## src/rtl/mips_pkg.sv

```systemverilog
// Shared decode-stage definitions for the MIPS datapath.
// Holds the immediate extension mode encodings and the default widths of the
// raw immediate field and the extended operand.
package mips_pkg;

   localparam int IMM_IN_W  = 16;
   localparam int IMM_OUT_W = 32;

   typedef enum logic [1:0] {
      IMM_SEXT  = 2'd0,
      IMM_ZEXT  = 2'd1,
      IMM_LUI   = 2'd2,
      IMM_BROFF = 2'd3
   } imm_mode_e;

endpackage : mips_pkg

```

## src/rtl/imm_ext_core.sv

```systemverilog
// Purely combinational immediate extender.
// Ports:
//   inst  [IN_W-1:0]  raw immediate field
//   mode  [1:0]       extension mode (SEXT, ZEXT, LUI, BROFF)
//   ext   [OUT_W-1:0] extended operand
module imm_ext_core
   import mips_pkg::*;
#(
   parameter int IN_W  = IMM_IN_W,
   parameter int OUT_W = IMM_OUT_W
) (
   input  logic [IN_W-1:0]  inst,
   input  logic [1:0]       mode,
   output logic [OUT_W-1:0] ext
);

   logic signed [IN_W-1:0]  inst_s;
   logic signed [OUT_W-1:0] sext;
   logic        [OUT_W-1:0] zext;
   logic        [OUT_W-1:0] lui;
   logic        [OUT_W-1:0] broff;

   // Signed-to-signed assignment into the wider vector replicates the sign bit.
   assign inst_s = inst;
   assign sext   = inst_s;
   assign zext   = {{(OUT_W-IN_W){1'b0}}, inst};
   // Concatenation equals (inst << (OUT_W-IN_W)) truncated to OUT_W for any legal width.
   assign lui    = {inst, {(OUT_W-IN_W){1'b0}}};
   // Word-aligned branch offset: the two top sign bits fall off the end.
   assign broff  = {sext[OUT_W-3:0], 2'b00};

   always_comb begin
      ext = sext;
      unique case (imm_mode_e'(mode))
         IMM_SEXT:  ext = sext;
         IMM_ZEXT:  ext = zext;
         IMM_LUI:   ext = lui;
         IMM_BROFF: ext = broff;
         default:   ext = sext;
      endcase
   end

endmodule : imm_ext_core

```

## src/rtl/imm_ext_stage.sv

```systemverilog
// Registered immediate extender for the decode stage.
// Extends the accepted immediate and keeps up to two results in a small FIFO
// so decode can stall or be flushed without losing or duplicating operands.
// Ports:
//   clk, reset            rising-edge clock, synchronous active-high reset
//   flush                 drop all buffered entries at the next edge
//   in_valid / in_ready   producer handshake (in_ready depends on state only)
//   inst [IN_W-1:0]       raw immediate field, sampled on push
//   mode [1:0]            extension mode, sampled on push
//   out_valid / out_ready consumer handshake
//   data [OUT_W-1:0]      extended operand at the buffer head
//   count [1:0]           occupancy 0..2
module imm_ext_stage
   import mips_pkg::*;
#(
   parameter int IN_W  = IMM_IN_W,
   parameter int OUT_W = IMM_OUT_W,
   parameter int DEPTH = 2
) (
   input  logic             clk,
   input  logic             reset,
   input  logic             flush,
   input  logic             in_valid,
   output logic             in_ready,
   input  logic [IN_W-1:0]  inst,
   input  logic [1:0]       mode,
   output logic             out_valid,
   input  logic             out_ready,
   output logic [OUT_W-1:0] data,
   output logic [1:0]       count
);

   if (OUT_W < IN_W + 2) begin : g_bad_width
      $error("imm_ext_stage: OUT_W must be at least IN_W+2");
   end
   if (DEPTH != 2) begin : g_bad_depth
      $error("imm_ext_stage: DEPTH must be 2");
   end

   logic [OUT_W-1:0] ext;
   logic [OUT_W-1:0] mem_q [2];
   logic [OUT_W-1:0] mem_d [2];
   logic             wr_ptr_q, wr_ptr_d;
   logic             rd_ptr_q, rd_ptr_d;
   logic [1:0]       count_q, count_d;
   logic             push, pop;

   imm_ext_core #(
      .IN_W  (IN_W),
      .OUT_W (OUT_W)
   ) u_core (
      .inst (inst),
      .mode (mode),
      .ext  (ext)
   );

   // Handshake derived from registered occupancy only
   assign in_ready  = (count_q != 2'd2);
   assign out_valid = (count_q != 2'd0);
   assign push      = in_valid & in_ready;
   assign pop       = out_valid & out_ready;
   assign data      = mem_q[rd_ptr_q];
   assign count     = count_q;

   always_comb begin
      mem_d    = mem_q;
      wr_ptr_d = wr_ptr_q;
      rd_ptr_d = rd_ptr_q;
      count_d  = count_q;
      if (flush) begin
         // Flush wins over a same-cycle push or pop; the pushed item is dropped.
         wr_ptr_d = 1'b0;
         rd_ptr_d = 1'b0;
         count_d  = 2'd0;
      end else begin
         if (push) begin
            mem_d[wr_ptr_q] = ext;
            wr_ptr_d        = ~wr_ptr_q;
         end
         if (pop) begin
            rd_ptr_d = ~rd_ptr_q;
         end
         unique case ({push, pop})
            2'b10:   count_d = count_q + 2'd1;
            2'b01:   count_d = count_q - 2'd1;
            default: count_d = count_q;
         endcase
      end
   end

   // Buffer register stage; storage is cleared on reset so data reads 0.
   always_ff @(posedge clk) begin
      if (reset) begin
         mem_q[0] <= '0;
         mem_q[1] <= '0;
         wr_ptr_q <= 1'b0;
         rd_ptr_q <= 1'b0;
         count_q  <= 2'd0;
      end else begin
         mem_q    <= mem_d;
         wr_ptr_q <= wr_ptr_d;
         rd_ptr_q <= rd_ptr_d;
         count_q  <= count_d;
      end
   end

endmodule : imm_ext_stage

```

## config.mk

```make
export PLATFORM = asap7
export DESIGN_NAME = imm_ext_stage
export DESIGN_NICKNAME = d
export VERILOG_FILES = /design/src/rtl/mips_pkg.sv /design/src/rtl/imm_ext_core.sv /design/src/rtl/imm_ext_stage.sv
export SDC_FILE = /design/constraint.sdc
export NUM_CORES = 1
export LEC_CHECK = 0
export ABC_AREA = 1
export BUFFER_PORTS_ARGS = -buffer_cell BUFx2_ASAP7_75t_R
export CORE_ASPECT_RATIO = 0.75
export CORE_UTILIZATION = 33
export CORNER = TC
export DETAILED_ROUTE_END_ITERATION = 12
export GPL_ROUTABILITY_DRIVEN = 0
export SKIP_CTS_REPAIR_TIMING = 1
export SYNTH_ARGS = -nofsm -noshare
export SYNTH_HDL_FRONTEND = slang
export SYNTH_SLANG_ARGS = --single-unit
```

## constraint.sdc

```tcl
# times in ps, capacitances in fF
create_clock -name clk -period 270 [get_ports clk]
set_input_delay 13.5 -clock clk [delete_from_list [all_inputs] [get_ports clk]]
set_output_delay 13.5 -clock clk [all_outputs]
set_load 0.5 [all_outputs]
```

==> Word-level counts from Yosys, hierarchy flattened <==
Cells that the tools add are included.
Widths: inputs -> output; s select.
{ "classes": {"reduce_logical": 6, "addsub": 2, "n_lt_le_gt_ge": 3, "bitwise_logic": 7, "eq_ne": 6, "muxes": 8} }
{ "ops": {"columns": ["cell", "count"], "rows": [
  ["$mux 32", 4],
  ["$pmux 32 s4", 1],
  ["$bwmux 64", 1],
  ["$demux 32 s1", 1],
  ["$eq 2x2->1 const B", 3],
  ["$eq 2x1->1 const B", 2],
  ["$ge 2x2->1 const B", 2],
  ["$not 1->2", 2],
  ["$pmux 2 s2", 1],
  ["$reduce_bool 2->1", 2],
  ["$not 1->1", 3],
  ["$add 2x1->2 const B", 1],
  ["$and 1x1->1", 2],
  ["$logic_not 2->1", 1],
  ["$lt 2x1->1 const B", 1],
  ["$ne 2x2->1 const B", 1],
  ["$reduce_and 2->1", 1],
  ["$reduce_or 2->1", 1],
  ["$sub 2x1->2 const B", 1],
  ["$logic_and 1x1->1", 1]
]} }
{ "totals": {"input_bits": 23, "elab_cells": 37, "register_bits": 68} }

==> Longest topological paths before layout <==
Gate-level depths: netlist of run 1.
{ "depth": {"ltp_word": 6, "mapped_depth": 7, "mapped_depth_nobuf": 6} }

==> Cells and area by module <==
A second synthesis of run 1 with hierarchy kept.
{ "hier_totals": {"hier_cells": 535, "hier_area_um2": 63.540} }
{ "by_module_without_submodules": {"columns": ["mod", "n_inst", "cells_each", "area_per_inst_um2"], "rows": [
  ["imm_ext_stage", 1, 457, 56.089],
  ["imm_ext_core", 1, 78, 7.450]
]} }

==> Worst setup path after synthesis of run 1 <==
OpenSTA, ideal clock, no wires.
{ "synth_timing": {"path_type": "flip-flop to flip-flop", "from": "register count_q[0], in the netlist count[0]", "to": "register mem_q[10] in the netlist's numbering", "setup_slack_ps": 26.3, "setup_time_ps": 21.5, "t_required_ps": 248.5, "synth_period_minus_slack_ps": 243.7, "path_stages_with_launch": 8, "t_arrival_ps": 222.2, "cell_sequence": "DFFHQNx1 BUFx6f INVx5 OAI21x1 NOR2x2 BUFx3 OR2x2 AOI21x1"} }
{ "synth_between": {"elab_chain_len": 3} }
{ "synth_rtl": {"columns": ["item", "line", "source"], "rows": [
  ["from (decl)", "imm_ext_stage.sv:45", "logic [1:0] count_q, count_d;"],
  ["from (signal assigned)", "imm_ext_stage.sv:103", "count_q <= count_d;"],
  ["$ne 2x2->1", "imm_ext_stage.sv:58", "assign in_ready = (count_q != 2'd2);"],
  ["$and 1x1->1", "imm_ext_stage.sv:60", "assign push = in_valid & in_ready;"],
  ["$reduce_and 2->1 (no line)", null, null],
  ["to (signal assigned)", "imm_ext_stage.sv:100", "mem_q <= mem_d;"],
  ["to (decl)", "imm_ext_stage.sv:41", "logic [OUT_W-1:0] mem_q [2];"]
]} }
Every way passes these cells.
A chain may end at the register's enable or synchronous reset.

==> Final worst setup path of run 1 <==
{ "layout_timing": {"from": "register rd_ptr_q", "to": "output port data[29]"} }
{ "layout_between": {"elab_chain_len": 4} }
{ "layout_rtl": {"columns": ["item", "line", "source"], "rows": [
  ["from (decl)", "imm_ext_stage.sv:44", "logic rd_ptr_q, rd_ptr_d;"],
  ["from (signal assigned)", "imm_ext_stage.sv:102", "rd_ptr_q <= rd_ptr_d;"],
  ["$not 1->2 (implied by the code)", "imm_ext_stage.sv:62", "assign data = mem_q[rd_ptr_q];"],
  ["$mux 32 (implied by the code) (3 in a row)", "imm_ext_stage.sv:62", null],
  ["to (decl)", "imm_ext_stage.sv:29", "output logic [OUT_W-1:0] data,"]
]} }
Every way passes these cells. The select of a mux whose other input is x is not followed.

==> results of run 1 <==
[synth_stat cells (all sizes together)]
cell type  number
XOR2            1
AOI21          49
DFFHQN         68
OAI22          14
OAI21          66
NAND2          38
AND2            2
NAND3          15
BUF            35
INV            90
OR4             1
NOR2           78
OR2            15
AO21           35
NOR3            1
OA21            4
[worst min-delay path: stages]
cell and delay (ps):
BUFx2_ASAP7_75t_R 15, INVx2_ASAP7_75t_R 9, NAND2x1_ASAP7_75t_R 16, AOI21x1_ASAP7_75t_R 10
OA21x2_ASAP7_75t_R 16
[report_power, final]
group	switching, mW	total, mW	internal (mW)
sequential	0.00455	0.316	0.312
combinational	0.0854	0.135	0.0497
clock	0.109	0.261	0.151
total	0.199	0.712	0.513
[kinds of logic (layout without fill, tap and decap cells)]
| family | after synthesis | in the layout | share of synthesized area, % |
|---|---|---|---|
| buffers and inverters | 125 | 192 | 11.8 |
| AOI/OAI and AO/OA | 168 | 168 | 31.3 |
| DFF | 68 | 68 | 32.8 |
| and+or+nand+nor | 150 | 150 | 23.8 |
| xor gates and xnor gates | 1 | 1 | 0.266 |
[cells in the final DEF, fill, tap and decap left out, types with 2 or more instances in the layout]
cell	count
BUFx3_ASAP7_75t_R	12
AOI21x1_ASAP7_75t_R	49
DFFHQNx1_ASAP7_75t_R	67
BUFx6f_ASAP7_75t_R	7
BUFx4_ASAP7_75t_R	9
OAI22x1_ASAP7_75t_R	14
NAND3x1_ASAP7_75t_R	15
NOR2x1_ASAP7_75t_R	77
OA21x2_ASAP7_75t_R	4
INVx1_ASAP7_75t_R	85
AND2x2_ASAP7_75t_R	2
AO21x1_ASAP7_75t_R	35
INVx2_ASAP7_75t_R	4
OR2x2_ASAP7_75t_R	15
BUFx2_ASAP7_75t_R	68
BUFx10_ASAP7_75t_R	3
NAND2x1_ASAP7_75t_R	38
OAI21x1_ASAP7_75t_R	66
[worst min path at each step]
stage	startpoint	end
finish	reset	rd_ptr_q
global route	reset	rd_ptr_q
CTS	out_ready	count[1]
detailed placement	out_ready	count[1]
global placement	out_ready	count[1]
floorplan	out_ready	count[1]
[per-stage QoR]
stage	cell area [sq um]	util [%]	total power, mW
after global routing	69.2	38.3	0.732
final	69.2	38.3	0.712
after CTS	68.5	37.9	0.715
after global placement	66.3	36.7	0.462
after detailed placement	66.3	36.7	0.463
after floorplan	60.4	-	0.434
[flip-flops by register name (all words and copies together), names as in the netlist]
| signal | cells |
|---|---|
| wr_ptr_q | 1 |
| mem_q | 64 |
| count | 2 |
| rd_ptr_q | 1 |
[per-layer routing]
layer  part of all wire (%)  track usage [%]
M2                       46             15.1
M3                       45             11.3
M4                      6.8             2.33
M5                      2.1             1.22
M6                        0                0
M7                        0                0
[cell type report]
type | count | area [sq um] | area share [%]
Timing Repair Buffer | 86 | 7.20 | 10.4
Sequential cell | 68 | 19.8 | 28.7
Multi-Input combinational cell | 319 | 33.4 | 48.3
Tap cell | 86 | 2.51 | 3.62
Clock buffer | 15 | 2.11 | 3.05
Inverter | 90 | 4.05 | 5.85
Clock inverter | 1 | 0.0729 | 0.105
==> load_flow_metrics.sql, run 1 <==
INSERT INTO impl_metrics (metric_group, metric, value, unit) VALUES
('clock_network', 'cts_max_level', '3', ''),
('timing', 'postLayoutSetupSlackWorst', '1.38', 'ps'),
('worst_setup_path', 'worst-path-stages', '4', ''),
('yosys', 'synthDominantCellAreaShare', '32.8', '%'),
('placed_design', 'place_worst_setup_slack', '23.5', 'ps'),
('yosys', 'synth_seq_cells', '68', ''),
('worst_setup_path', 'reg2reg_to', 'mem_q[29]', ''),
('routing', 'ant_nets', '0', ''),
('timing', 'worst_slew_pin_slew', '174', 'ps'),
('clock_network', 'clock_insertion_delay_at_the_later_pin_of_the_skew_report', '62', 'ps'),
('yosys', 'postSynthAreaPerCell', '0.118', 'sq um'),
('final_layout', 'insertedDiodeCount', '0', ''),
('worst_hold_path', 'worst_hold_path_type', 'in2reg', ''),
('worst_setup_path', 'critical_path.startpoint', 'rd_ptr_q', ''),
('worst_setup_path', 'worstSetupPathType', 'reg2out', ''),
('clock_network', 'tritoncts', 'done', ''),
('die', 'core.rowCount', '43', ''),
('die', 'design.die.area', '242', 'sq um'),
('routing', 'drt-wirelength-per-cell', '1.79', 'um'),
('placed_design', 'hpwlAfterDp', '875', 'um'),
('timing', 'clock_skew', '3.84', 'ps'),
('timing', 'rsz0062_at_grt', 'true', ''),
('global_routing', 'overflow', '0', ''),
('power_and_ir_drop', 'ir_drop', '0.00346', 'V'),
('routing', 'detail_route.wirelength.m2', '544', 'um'),
('global_routing', 'maximum_number_of_pins_on_one_net_before_global_route_repair', '67', ''),
('status', 'status', 'finished with violations', ''),
('yosys', 'net_count_of_the_mapped_netlist', '535', ''),
('status', 'failing_checks', 'hold timing', ''),
('timing', 'hold_viol', '1', ''),
('worst_setup_path', 'crit_chain', 'BUFx16f -> NOR2x1 -> AO21x1 -> BUFx2', ''),
('timing', 'timing.hold.ws', '-0.591', 'ps'),
('final_layout', 'n_fill_cell', '884', ''),
('yosys', 'share_of_the_yosys_chip_area_belonging_to_registers', '32.8', '%'),
('power_and_ir_drop', 'power.density', '10300', 'nW/um^2'),
('timing', 'max_clock_freq', '3720', 'MHz'),
('yosys', 'yosysUniqueCellTypes', '21', ''),
('timing', 'maxSlewHeadroom', '45.8', '%'),
('worst_setup_path', 'path_delay_family', 'flip-flops', ''),
('routing', 'postRouteWirelength', '1.19', 'mm'),
('power_and_ir_drop', 'leakagePower', '60.0', 'nW'),
('worst_setup_path', 'worst-path-max-fanout', '66', ''),
('clock_network', 'tritoncts_sinks', '68', ''),
('routing', 'drc_errors', '0', ''),
('clock_network', 'cts_root_buffer', 'BUFx4_ASAP7_75t_R', ''),
('routing', 'detailroute.wirelength.m3', '539', 'um'),
('placed_design', 'dp.cells', '641', ''),
('routing', 'drt_iter0_drc', '42', ''),
('worst_setup_path', 'cp.arrival', '255', 'ps'),
('die', 'boundaryPins', '59', ''),
('worst_setup_path', 'r2r_slack', '20', 'ps'),
('routing', 'drt-pass1-iter-count', '3', ''),
('global_routing', 'first_global_vias', '3973', ''),
('timing', 'period_minus_slack', '269', 'ps'),
('final_layout', 'drive_above_1_share', '22.6', '%'),
('die', 'starting_density', '33.5', '%'),
('clock_network', 'clk_pin_slew', '22', 'ps'),
('global_routing', 'grt_first_pass_wirelength', '1.92', 'mm'),
('yosys', 'post_synthesis_cell_count', '512', ''),
('yosys', 'synth_largest_area_cell', 'DFFHQNx1_ASAP7_75t_R', ''),
('clock_network', 'cts_buffers', '9', ''),
('worst_setup_path', 'worst_path_max_delay_cell', 'DFFHQNx2_ASAP7_75t_R', ''),
('global_routing', 'track_usage', '6.12', '%'),
('worst_setup_path', 'critPathBufInv', '2', ''),
('final_layout', 'final_cell_count_no_fill', '665', ''),
('yosys', 'synth.yosys.warnings', '1', ''),
('timing', 'part_of_the_cycle_the_worst_path_needs', '99.5', '%'),
('placed_design', 'io_buffers', '58', ''),
('yosys', 'netlist_top_cells_area', 'DFFHQNx1_ASAP7_75t_R 33%, OAI21x1_ASAP7_75t_R 13%, NOR2x1_ASAP7_75t_R 11%, AOI21x1_ASAP7_75t_R 9.5%, INVx1_ASAP7_75t_R 6.2%', ''),
('die', 'fp.coreArea', '181', 'sq um'),
('routing', 'via_count', '4224', '');
(Power assumes the default switching activity.)
==> inputs of run 2 (changes only) <==
--- a/config.mk
+++ b/config.mk
@@ -6,7 +6,8 @@
 export NUM_CORES = 1
 export LEC_CHECK = 0
 export ABC_AREA = 1
-export BUFFER_PORTS_ARGS = -buffer_cell BUFx2_ASAP7_75t_R
+export BUFFER_PORTS_ARGS = -buffer_cell BUFx3_ASAP7_75t_R
+export CAP_MARGIN = 10
 export CORE_ASPECT_RATIO = 0.75
 export CORE_UTILIZATION = 33
 export CORNER = TC
==> load_flow_metrics.sql, run 2 (synthesis results as in run 1) <==
INSERT INTO impl_metrics (metric_group, metric, value, unit) VALUES
('status', 'status', 'finished clean', ''),
('worst_setup_path', 'worstRegToRegCells', '6', ''),
('final_layout', 'drive_above_1_share', '24.9', '%'),
('clock_network', 'cts_max_level', '3', ''),
('timing', 'hold_viol', '0', ''),
('final_layout', 'insertedDiodeCount', '0', ''),
('timing', 'setup_violations', '0', ''),
('timing', 'fin_tns_setup', '0', 'ps'),
('clock_network', 'clock_insertion_delay_at_the_later_pin_of_the_skew_report', '62', 'ps'),
('global_routing', 'first_global_vias', '3997', ''),
('final_layout', 'finish.instance_area', '71.4', 'sq um'),
('final_layout', 'max_flop_register', 'mem_q', ''),
('final_layout', 'final_cell_count_no_fill', '680', ''),
('die', 'starting_density', '33.5', '%'),
('timing', 'clock_skew', '3.42', 'ps'),
('worst_setup_path', 'cp.arrival', '308', 'ps'),
('worst_setup_path', 'crit_path_start_kind', 'register', ''),
('timing', 'max_clock_freq', '3820', 'MHz'),
('routing', 'drc_errors', '0', ''),
('final_layout', 'area_growth_syn_to_layout', '18.1', '%'),
('timing', 'postLayoutSetupSlackWorst', '7.99', 'ps'),
('final_layout', 'layout.cells.most_common', 'INVx1_ASAP7_75t_R', ''),
('routing', 'via_count', '4220', ''),
('worst_setup_path', 'critical_path_required', '316', 'ps'),
('timing', 'worst_slew_pin_slew', '175', 'ps'),
('routing', 'drt-wirelength-per-cell', '1.76', 'um'),
('power_and_ir_drop', 'power.density', '10000', 'nW/um^2'),
('timing', 'period_minus_slack', '262', 'ps'),
('timing', 'rsz0062_at_grt', 'true', ''),
('worst_setup_path', 'worst-path-max-fanout', '32', ''),
('routing', 'drt_iter0_drc', '72', ''),
('die', 'die-width', '17.6', 'um'),
('final_layout', 'finish.utilization', '39.5', '%'),
('worst_setup_path', 'reg2reg_to', 'mem_q[10]', ''),
('worst_hold_path', 'timing.hold.worst_path_depth', '5', ''),
('routing', 'detailroute.wirelength.m3', '549', 'um'),
('clock_network', 'tritoncts_sinks', '68', ''),
('worst_setup_path', 'setup.worst_path.end_class', 'register', ''),
('routing', 'drt-pass1-iter-count', '3', ''),
('routing', 'ant_nets', '0', ''),
('worst_hold_path', 'hold_path_startpoint', 'inst[2]', ''),
('global_routing', 'overflow', '0', ''),
('worst_hold_path', 'hold_critical_path_endpoint', 'mem_q[18]', ''),
('placed_design', 'hpwlAfterDp', '873', 'um'),
('clock_network', 'clk_pin_slew', '22', 'ps'),
('final_layout', 'final_nets', '612', ''),
('worst_setup_path', 'worstSetupPathType', 'reg2reg', ''),
('power_and_ir_drop', 'ir_drop', '0.00446', 'V'),
('final_layout', 'most-common-layout-cells', '85 x INVx1_ASAP7_75t_R, 75 x NOR2x1_ASAP7_75t_R, 68 x BUFx3_ASAP7_75t_R', ''),
('flow_run', 'cap_violations', '0', ''),
('worst_setup_path', 'r2r_slack', '8', 'ps'),
('routing', 'postRouteWirelength', '1.20', 'mm'),
('placed_design', 'placement.cell_area', '66.9', 'sq um'),
('die', 'floorplan.die.height', '13.7', 'um'),
('placed_design', 'dp.cells', '637', ''),
('die', 'core.rowCount', '43', ''),
('global_routing', 'track_usage', '6.18', '%'),
('clock_network', 'cts_buffers', '9', ''),
('placed_design', 'place_worst_setup_slack', '15.9', 'ps'),
('routing', 'detail_route.wirelength.m2', '535', 'um'),
('placed_design', 'io_buffers', '58', ''),
('timing', 'report.final.slew_viol_count', '0', ''),
('clock_network', 'cts_root_buffer', 'BUFx4_ASAP7_75t_R', ''),
('final_layout', 'largest_reg_flops', '64', ''),
('timing', 'part_of_the_cycle_the_worst_path_needs', '97.0', '%'),
('die', 'boundaryPins', '59', ''),
('global_routing', 'grt_first_pass_wirelength', '1.93', 'mm'),
('global_routing', 'maximum_number_of_pins_on_one_net_before_global_route_repair', '67', ''),
('worst_setup_path', 'timing.rr.start', 'count[0]', ''),
('timing', 'maxSlewHeadroom', '45.5', '%'),
('die', 'design.die.area', '242', 'sq um'),
('clock_network', 'tritoncts', 'done', ''),
('power_and_ir_drop', 'leakagePower', '63.9', 'nW'),
('worst_hold_path', 'worst_hold_path_type', 'in2reg', ''),
('routing', 'm4RoutedLength', '86', 'um'),
('die', 'fp.coreArea', '181', 'sq um'),
('routing', 'vias_per_cell', '6.21', ''),
('clock_network', 'cts-root-to-sink-buffers', '2', '');
[run 2: cell count changes in the layout (fill, tap and decap cells not counted)]
| cell | change |
|---|---|
| BUFx3_ASAP7_75t_R | +56 |
| BUFx2_ASAP7_75t_R | -43 |
| BUFx4f_ASAP7_75t_R | +2 |
| NOR2x1_ASAP7_75t_R | -2 |
| NOR2x2_ASAP7_75t_R | +2 |
[run 2: metal layers]
layer | part of all wire [%] | global-route usage [%] | up-vias
M7 | 0 | 0 | -
M5 | 2.1 | 1.33 | 0
M6 | 0 | 0 | 0
M3 | 46 | 11.1 | 153
M2 | 45 | 15.6 | 2266
M4 | 7.2 | 2.27 | 33
M1 | - | - | 1768
[run 2: cell type report]
type,instances,area (sq um)
tap,86,2.51
inverter,90,4.05
sequential,68,19.8
multi-input combinational,319,33.6
clock buffer,15,2.07
clock inverter,1,0.0729
fill,917,109
timing repair buffer,101,9.24
[run 2: power breakdown]
part / internal (mW) / switching [mW]
Combinational: 0.0578 / 0.0873
Clock: 0.146 / 0.109
Sequential: 0.312 / 0.00457
[run 2: worst max path at each step]
| stage | from | end | slack (ps) | cells after the start |
|---|---|---|---|---|
| after CTS | rd_ptr_q | data[11] | -9 | 4 |
| after detailed placement | count[0] | mem_q[17] | 16 | 7 |
| after global placement | count[0] | mem_q[17] | 21 | 7 |
| final | count[0] | mem_q[10] | 8 | 6 |
| after floorplan | count[0] | mem_q[10] | 26 | 7 |
| after global routing | rd_ptr_q | data[28] | -0.04 | 4 |
[run 2: metrics by stage]
stage                     total power [mW]  hold slack, ps
final                                0.716            1.42
after global routing                 0.738           0.661
after CTS                            0.714           -23.2
after detailed placement             0.468            47.3
after global placement               0.467            46.8
after floorplan                      0.434            26.7
[run 2: critical path: stages, from the launching register on]
cell and delay (ps):
DFFHQNx1_ASAP7_75t_R 69, INVx5_ASAP7_75t_R 14, OAI21x1_ASAP7_75t_R 40, NOR2x2_ASAP7_75t_R 24
BUFx10_ASAP7_75t_R 35, OR2x2_ASAP7_75t_R 36, AOI21x1_ASAP7_75t_R 12
==> inputs of run 3 (changes only) <==
--- a/config.mk
+++ b/config.mk
@@ -5,7 +5,6 @@
 export SDC_FILE = /design/constraint.sdc
 export NUM_CORES = 1
 export LEC_CHECK = 0
-export ABC_AREA = 1
 export BUFFER_PORTS_ARGS = -buffer_cell BUFx3_ASAP7_75t_R
 export CAP_MARGIN = 10
 export CORE_ASPECT_RATIO = 0.75
@@ -13,6 +12,7 @@
 export CORNER = TC
 export DETAILED_ROUTE_END_ITERATION = 12
 export GPL_ROUTABILITY_DRIVEN = 0
+export REMOVE_ABC_BUFFERS = 1
 export SKIP_CTS_REPAIR_TIMING = 1
 export SYNTH_ARGS = -nofsm -noshare
 export SYNTH_HDL_FRONTEND = slang
==> load_flow_metrics.sql, run 3 <==
INSERT INTO impl_metrics (metric_group, metric, value, unit) VALUES
('yosys', 'synthDominantCellAreaShare', '37.0', '%'),
('final_layout', 'most-common-layout-cells', '67 x DFFHQNx1_ASAP7_75t_R, 64 x BUFx3_ASAP7_75t_R, 53 x INVx1_ASAP7_75t_R', ''),
('die', 'boundaryPins', '59', ''),
('yosys', 'netlist_top_cells_area', 'DFFHQNx1_ASAP7_75t_R 37%, AOI211x1_ASAP7_75t_R 11%, AO21x1_ASAP7_75t_R 7.7%, OA211x2_ASAP7_75t_R 7.0%, OA21x2_ASAP7_75t_R 6.7%', ''),
('power_and_ir_drop', 'leakagePower', '56.9', 'nW'),
('timing', 'worst_slew_pin_slew', '159', 'ps'),
('clock_network', 'tritoncts', 'done', ''),
('flow_run', 'cap_violations', '0', ''),
('worst_setup_path', 'path_delay_family', 'flip-flops', ''),
('clock_network', 'cts_max_level', '3', ''),
('routing', 'drt_iter0_drc', '109', ''),
('timing', 'period_minus_slack', '260', 'ps'),
('final_layout', 'area_growth_syn_to_layout', '16.2', '%'),
('yosys', 'synth_comb_area_leader', 'compound AO/OA/AOI/OAI gates', ''),
('global_routing', 'grt_use_m4', '2.11', '%'),
('routing', 'postRouteWirelength', '1.12', 'mm'),
('final_layout', 'multiInputGateArea', '27.7', 'sq um'),
('yosys', 'synth_compound_area_share', '37.4', '%'),
('clock_network', 'cts_buffers', '9', ''),
('timing', 'report.final.slew_viol_count', '0', ''),
('die', 'design.die.area', '218', 'sq um'),
('routing', 'drt-wirelength-per-cell', '2.01', 'um'),
('yosys', 'ys_dominant_reg_cell', 'DFFHQNx1_ASAP7_75t_R', ''),
('status', 'status', 'finished clean', ''),
('yosys', 'post_synthesis_cell_count', '416', ''),
('yosys', 'post_synth_most_frequent_cells', '68 x DFFHQNx1_ASAP7_75t_R, 53 x INVx1_ASAP7_75t_R, 47 x AO21x1_ASAP7_75t_R, 36 x NAND2x1_ASAP7_75t_R', ''),
('worst_setup_path', 'critical_path_required', '257', 'ps'),
('timing', 'fin_tns_setup', '0', 'ps'),
('worst_setup_path', 'setup.worst_path.end_class', 'primary output', ''),
('worst_setup_path', 'crit_chain', 'BUFx4f -> NAND2x1 -> OA21x2 -> BUFx3', ''),
('global_routing', 'overflow', '0', ''),
('worst_setup_path', 'cp.arrival', '246', 'ps'),
('die', 'core.rowCount', '40', ''),
('yosys', 'ys_async_sr_fraction', '0', '%'),
('final_layout', 'insertedDiodeCount', '0', ''),
('worst_hold_path', 'worst_hold_path_type', 'in2reg', ''),
('yosys', 'post_synth_xor_area_fraction', '0.299', '%'),
('die', 'fp.coreArea', '159', 'sq um'),
('power_and_ir_drop', 'power.density', '11600', 'nW/um^2'),
('worst_setup_path', 'worstSetupPathType', 'reg2out', ''),
('yosys', 'synth.yosys.warnings', '1', ''),
('final_layout', 'largest_reg_flops', '64', ''),
('worst_setup_path', 'crit_path_start_kind', 'register', ''),
('yosys', 'yosys.area_share.simple', '14.0', '%'),
('global_routing', 'grt_first_pass_wirelength', '1.76', 'mm'),
('final_layout', 'regArea', '19.8', 'sq um'),
('timing', 'max_clock_freq', '3850', 'MHz'),
('final_layout', 'layout.cells.most_common', 'DFFHQNx1_ASAP7_75t_R', ''),
('timing', 'part_of_the_cycle_the_worst_path_needs', '96.1', '%'),
('routing', 'vias_per_cell', '6.91', ''),
('yosys', 'synth_seq_cells', '68', ''),
('timing', 'maxSlewHeadroom', '50.4', '%'),
('timing', 'clock_skew', '3.34', 'ps'),
('clock_network', 'tritoncts_sinks', '68', ''),
('yosys', 'share_of_the_yosys_chip_area_belonging_to_registers', '37.0', '%'),
('global_routing', 'first_global_vias', '3615', ''),
('routing', 'ant_nets', '0', ''),
('clock_network', 'clk_pin_slew', '23', 'ps'),
('timing', 'timing.hold.ws', '1.37', 'ps'),
('routing', 'via_count', '3862', ''),
('timing', 'hold_viol', '0', ''),
('routing', 'drc_errors', '0', ''),
('yosys', 'post-synth-top-count-cell', 'DFFHQNx1_ASAP7_75t_R', ''),
('placed_design', 'hpwlAfterDp', '759', 'um'),
('global_routing', 'track_usage', '6.29', '%'),
('final_layout', 'drive_above_1_share', '38.4', '%'),
('yosys', 'synth_adder_area_share', '0', '%'),
('clock_network', 'cts-root-to-sink-buffers', '2', ''),
('yosys', 'postSynthAreaPerCell', '0.129', 'sq um'),
('yosys', 'synth_largest_area_cell', 'DFFHQNx1_ASAP7_75t_R', ''),
('die', 'floorplan.die.height', '13.0', 'um'),
('placed_design', 'io_buffers', '58', ''),
('clock_network', 'cts_root_buffer', 'BUFx4_ASAP7_75t_R', ''),
('global_routing', 'busiest_layer', 'M2', ''),
('final_layout', 'max_flop_register', 'mem_q', ''),
('die', 'die-width', '16.7', 'um'),
('global_routing', 'grt.m3_usage', '12.0', '%'),
('worst_setup_path', 'timing.critical_path.slowest_cell_delay', '67', 'ps'),
('routing', 'drt-pass1-iter-count', '3', ''),
('timing', 'rsz0062_at_grt', 'false', ''),
('global_routing', 'grt_use_m2', '14.6', '%'),
('yosys', 'yosysUniqueCellTypes', '24', ''),
('global_routing', 'maximum_number_of_pins_on_one_net_before_global_route_repair', '47', ''),
('final_layout', 'n_fill_cell', '783', ''),
('worst_setup_path', 'worst_path_max_delay_cell', 'DFFHQNx2_ASAP7_75t_R', ''),
('yosys', 'mapped_cell_area', '53.6', 'sq um'),
('clock_network', 'clock_insertion_delay_at_the_later_pin_of_the_skew_report', '62', 'ps'),
('die', 'starting_density', '33.8', '%'),
('timing', 'setup_violations', '0', ''),
('worst_setup_path', 'critPathBufInv', '2', ''),
('final_layout', 'final_nets', '497', ''),
('power_and_ir_drop', 'ir_drop', '0.00409', 'V'),
('worst_setup_path', 'worst-path-max-fanout', '24', '');
[run 3: worst paths after layout]
check            from   endpoint  slack [ps]  cells after the start
max          rd_ptr_q    data[1]          10                      4
min           inst[9]  mem_q[41]           1                      4
max reg2reg  count[0]   mem_q[5]          24                      5
min reg2reg  mem_q[4]   mem_q[4]          58                      1
[run 3: kinds of logic after synthesis]
group / after synthesis
compound gates: 167
flops: 68
buf+inv: 96
xor+xnor: 1
simple gates: 84
[run 3: tightest hold or removal path: cells and delay by family]
family | cells | cell delay (ps)
AND/OR/NAND/NOR | 1 | 26
AO/OA/AOI/OAI | 2 | 22
buffers and inverters | 1 | 17
[run 3: power by group]
group          internal (mW)  switching [mW]  total (mW)  leakage [nW]
clock                  0.148           0.113       0.261          2.99
combinational         0.0731          0.0655       0.139          38.8
sequential             0.316         0.00968       0.326          15.2
[run 3: through the flow]
step                      setup WS, ps  utilization, %  power [mW]  cell area (sq um)  cells
after global routing              1.30            39.3       0.745               62.3    559
after CTS                         5.53            38.4       0.726               60.8    540
after global placement            32.7            37.0       0.472               58.6    524
after floorplan                   -179               -       0.422               50.0    375
final                             10.5            39.3       0.725               62.3    559
after detailed placement          31.8            37.0       0.472               58.6    524
[run 3: final cells by class]
| cell class | instances | area share (%) |
|---|---|---|
| clock buffer | 13 | 3.16 |
| clock inverter | 3 | 0.398 |
| inverter | 55 | 3.95 |
| multi-input combinational | 252 | 44.5 |
| sequential | 68 | 31.8 |
| tap | 80 | 3.74 |
| timing repair buffer | 88 | 12.4 |
[run 3: routing by layer]
| layer | vias up | wire length [um] |
|---|---|---|
| M6 | 0 | 0 |
| M2 | 2075 | 481 |
| M1 | 1557 | - |
| M5 | 0 | 42 |
| M3 | 179 | 526 |
| M7 | - | 0 |
| M4 | 51 | 72 |
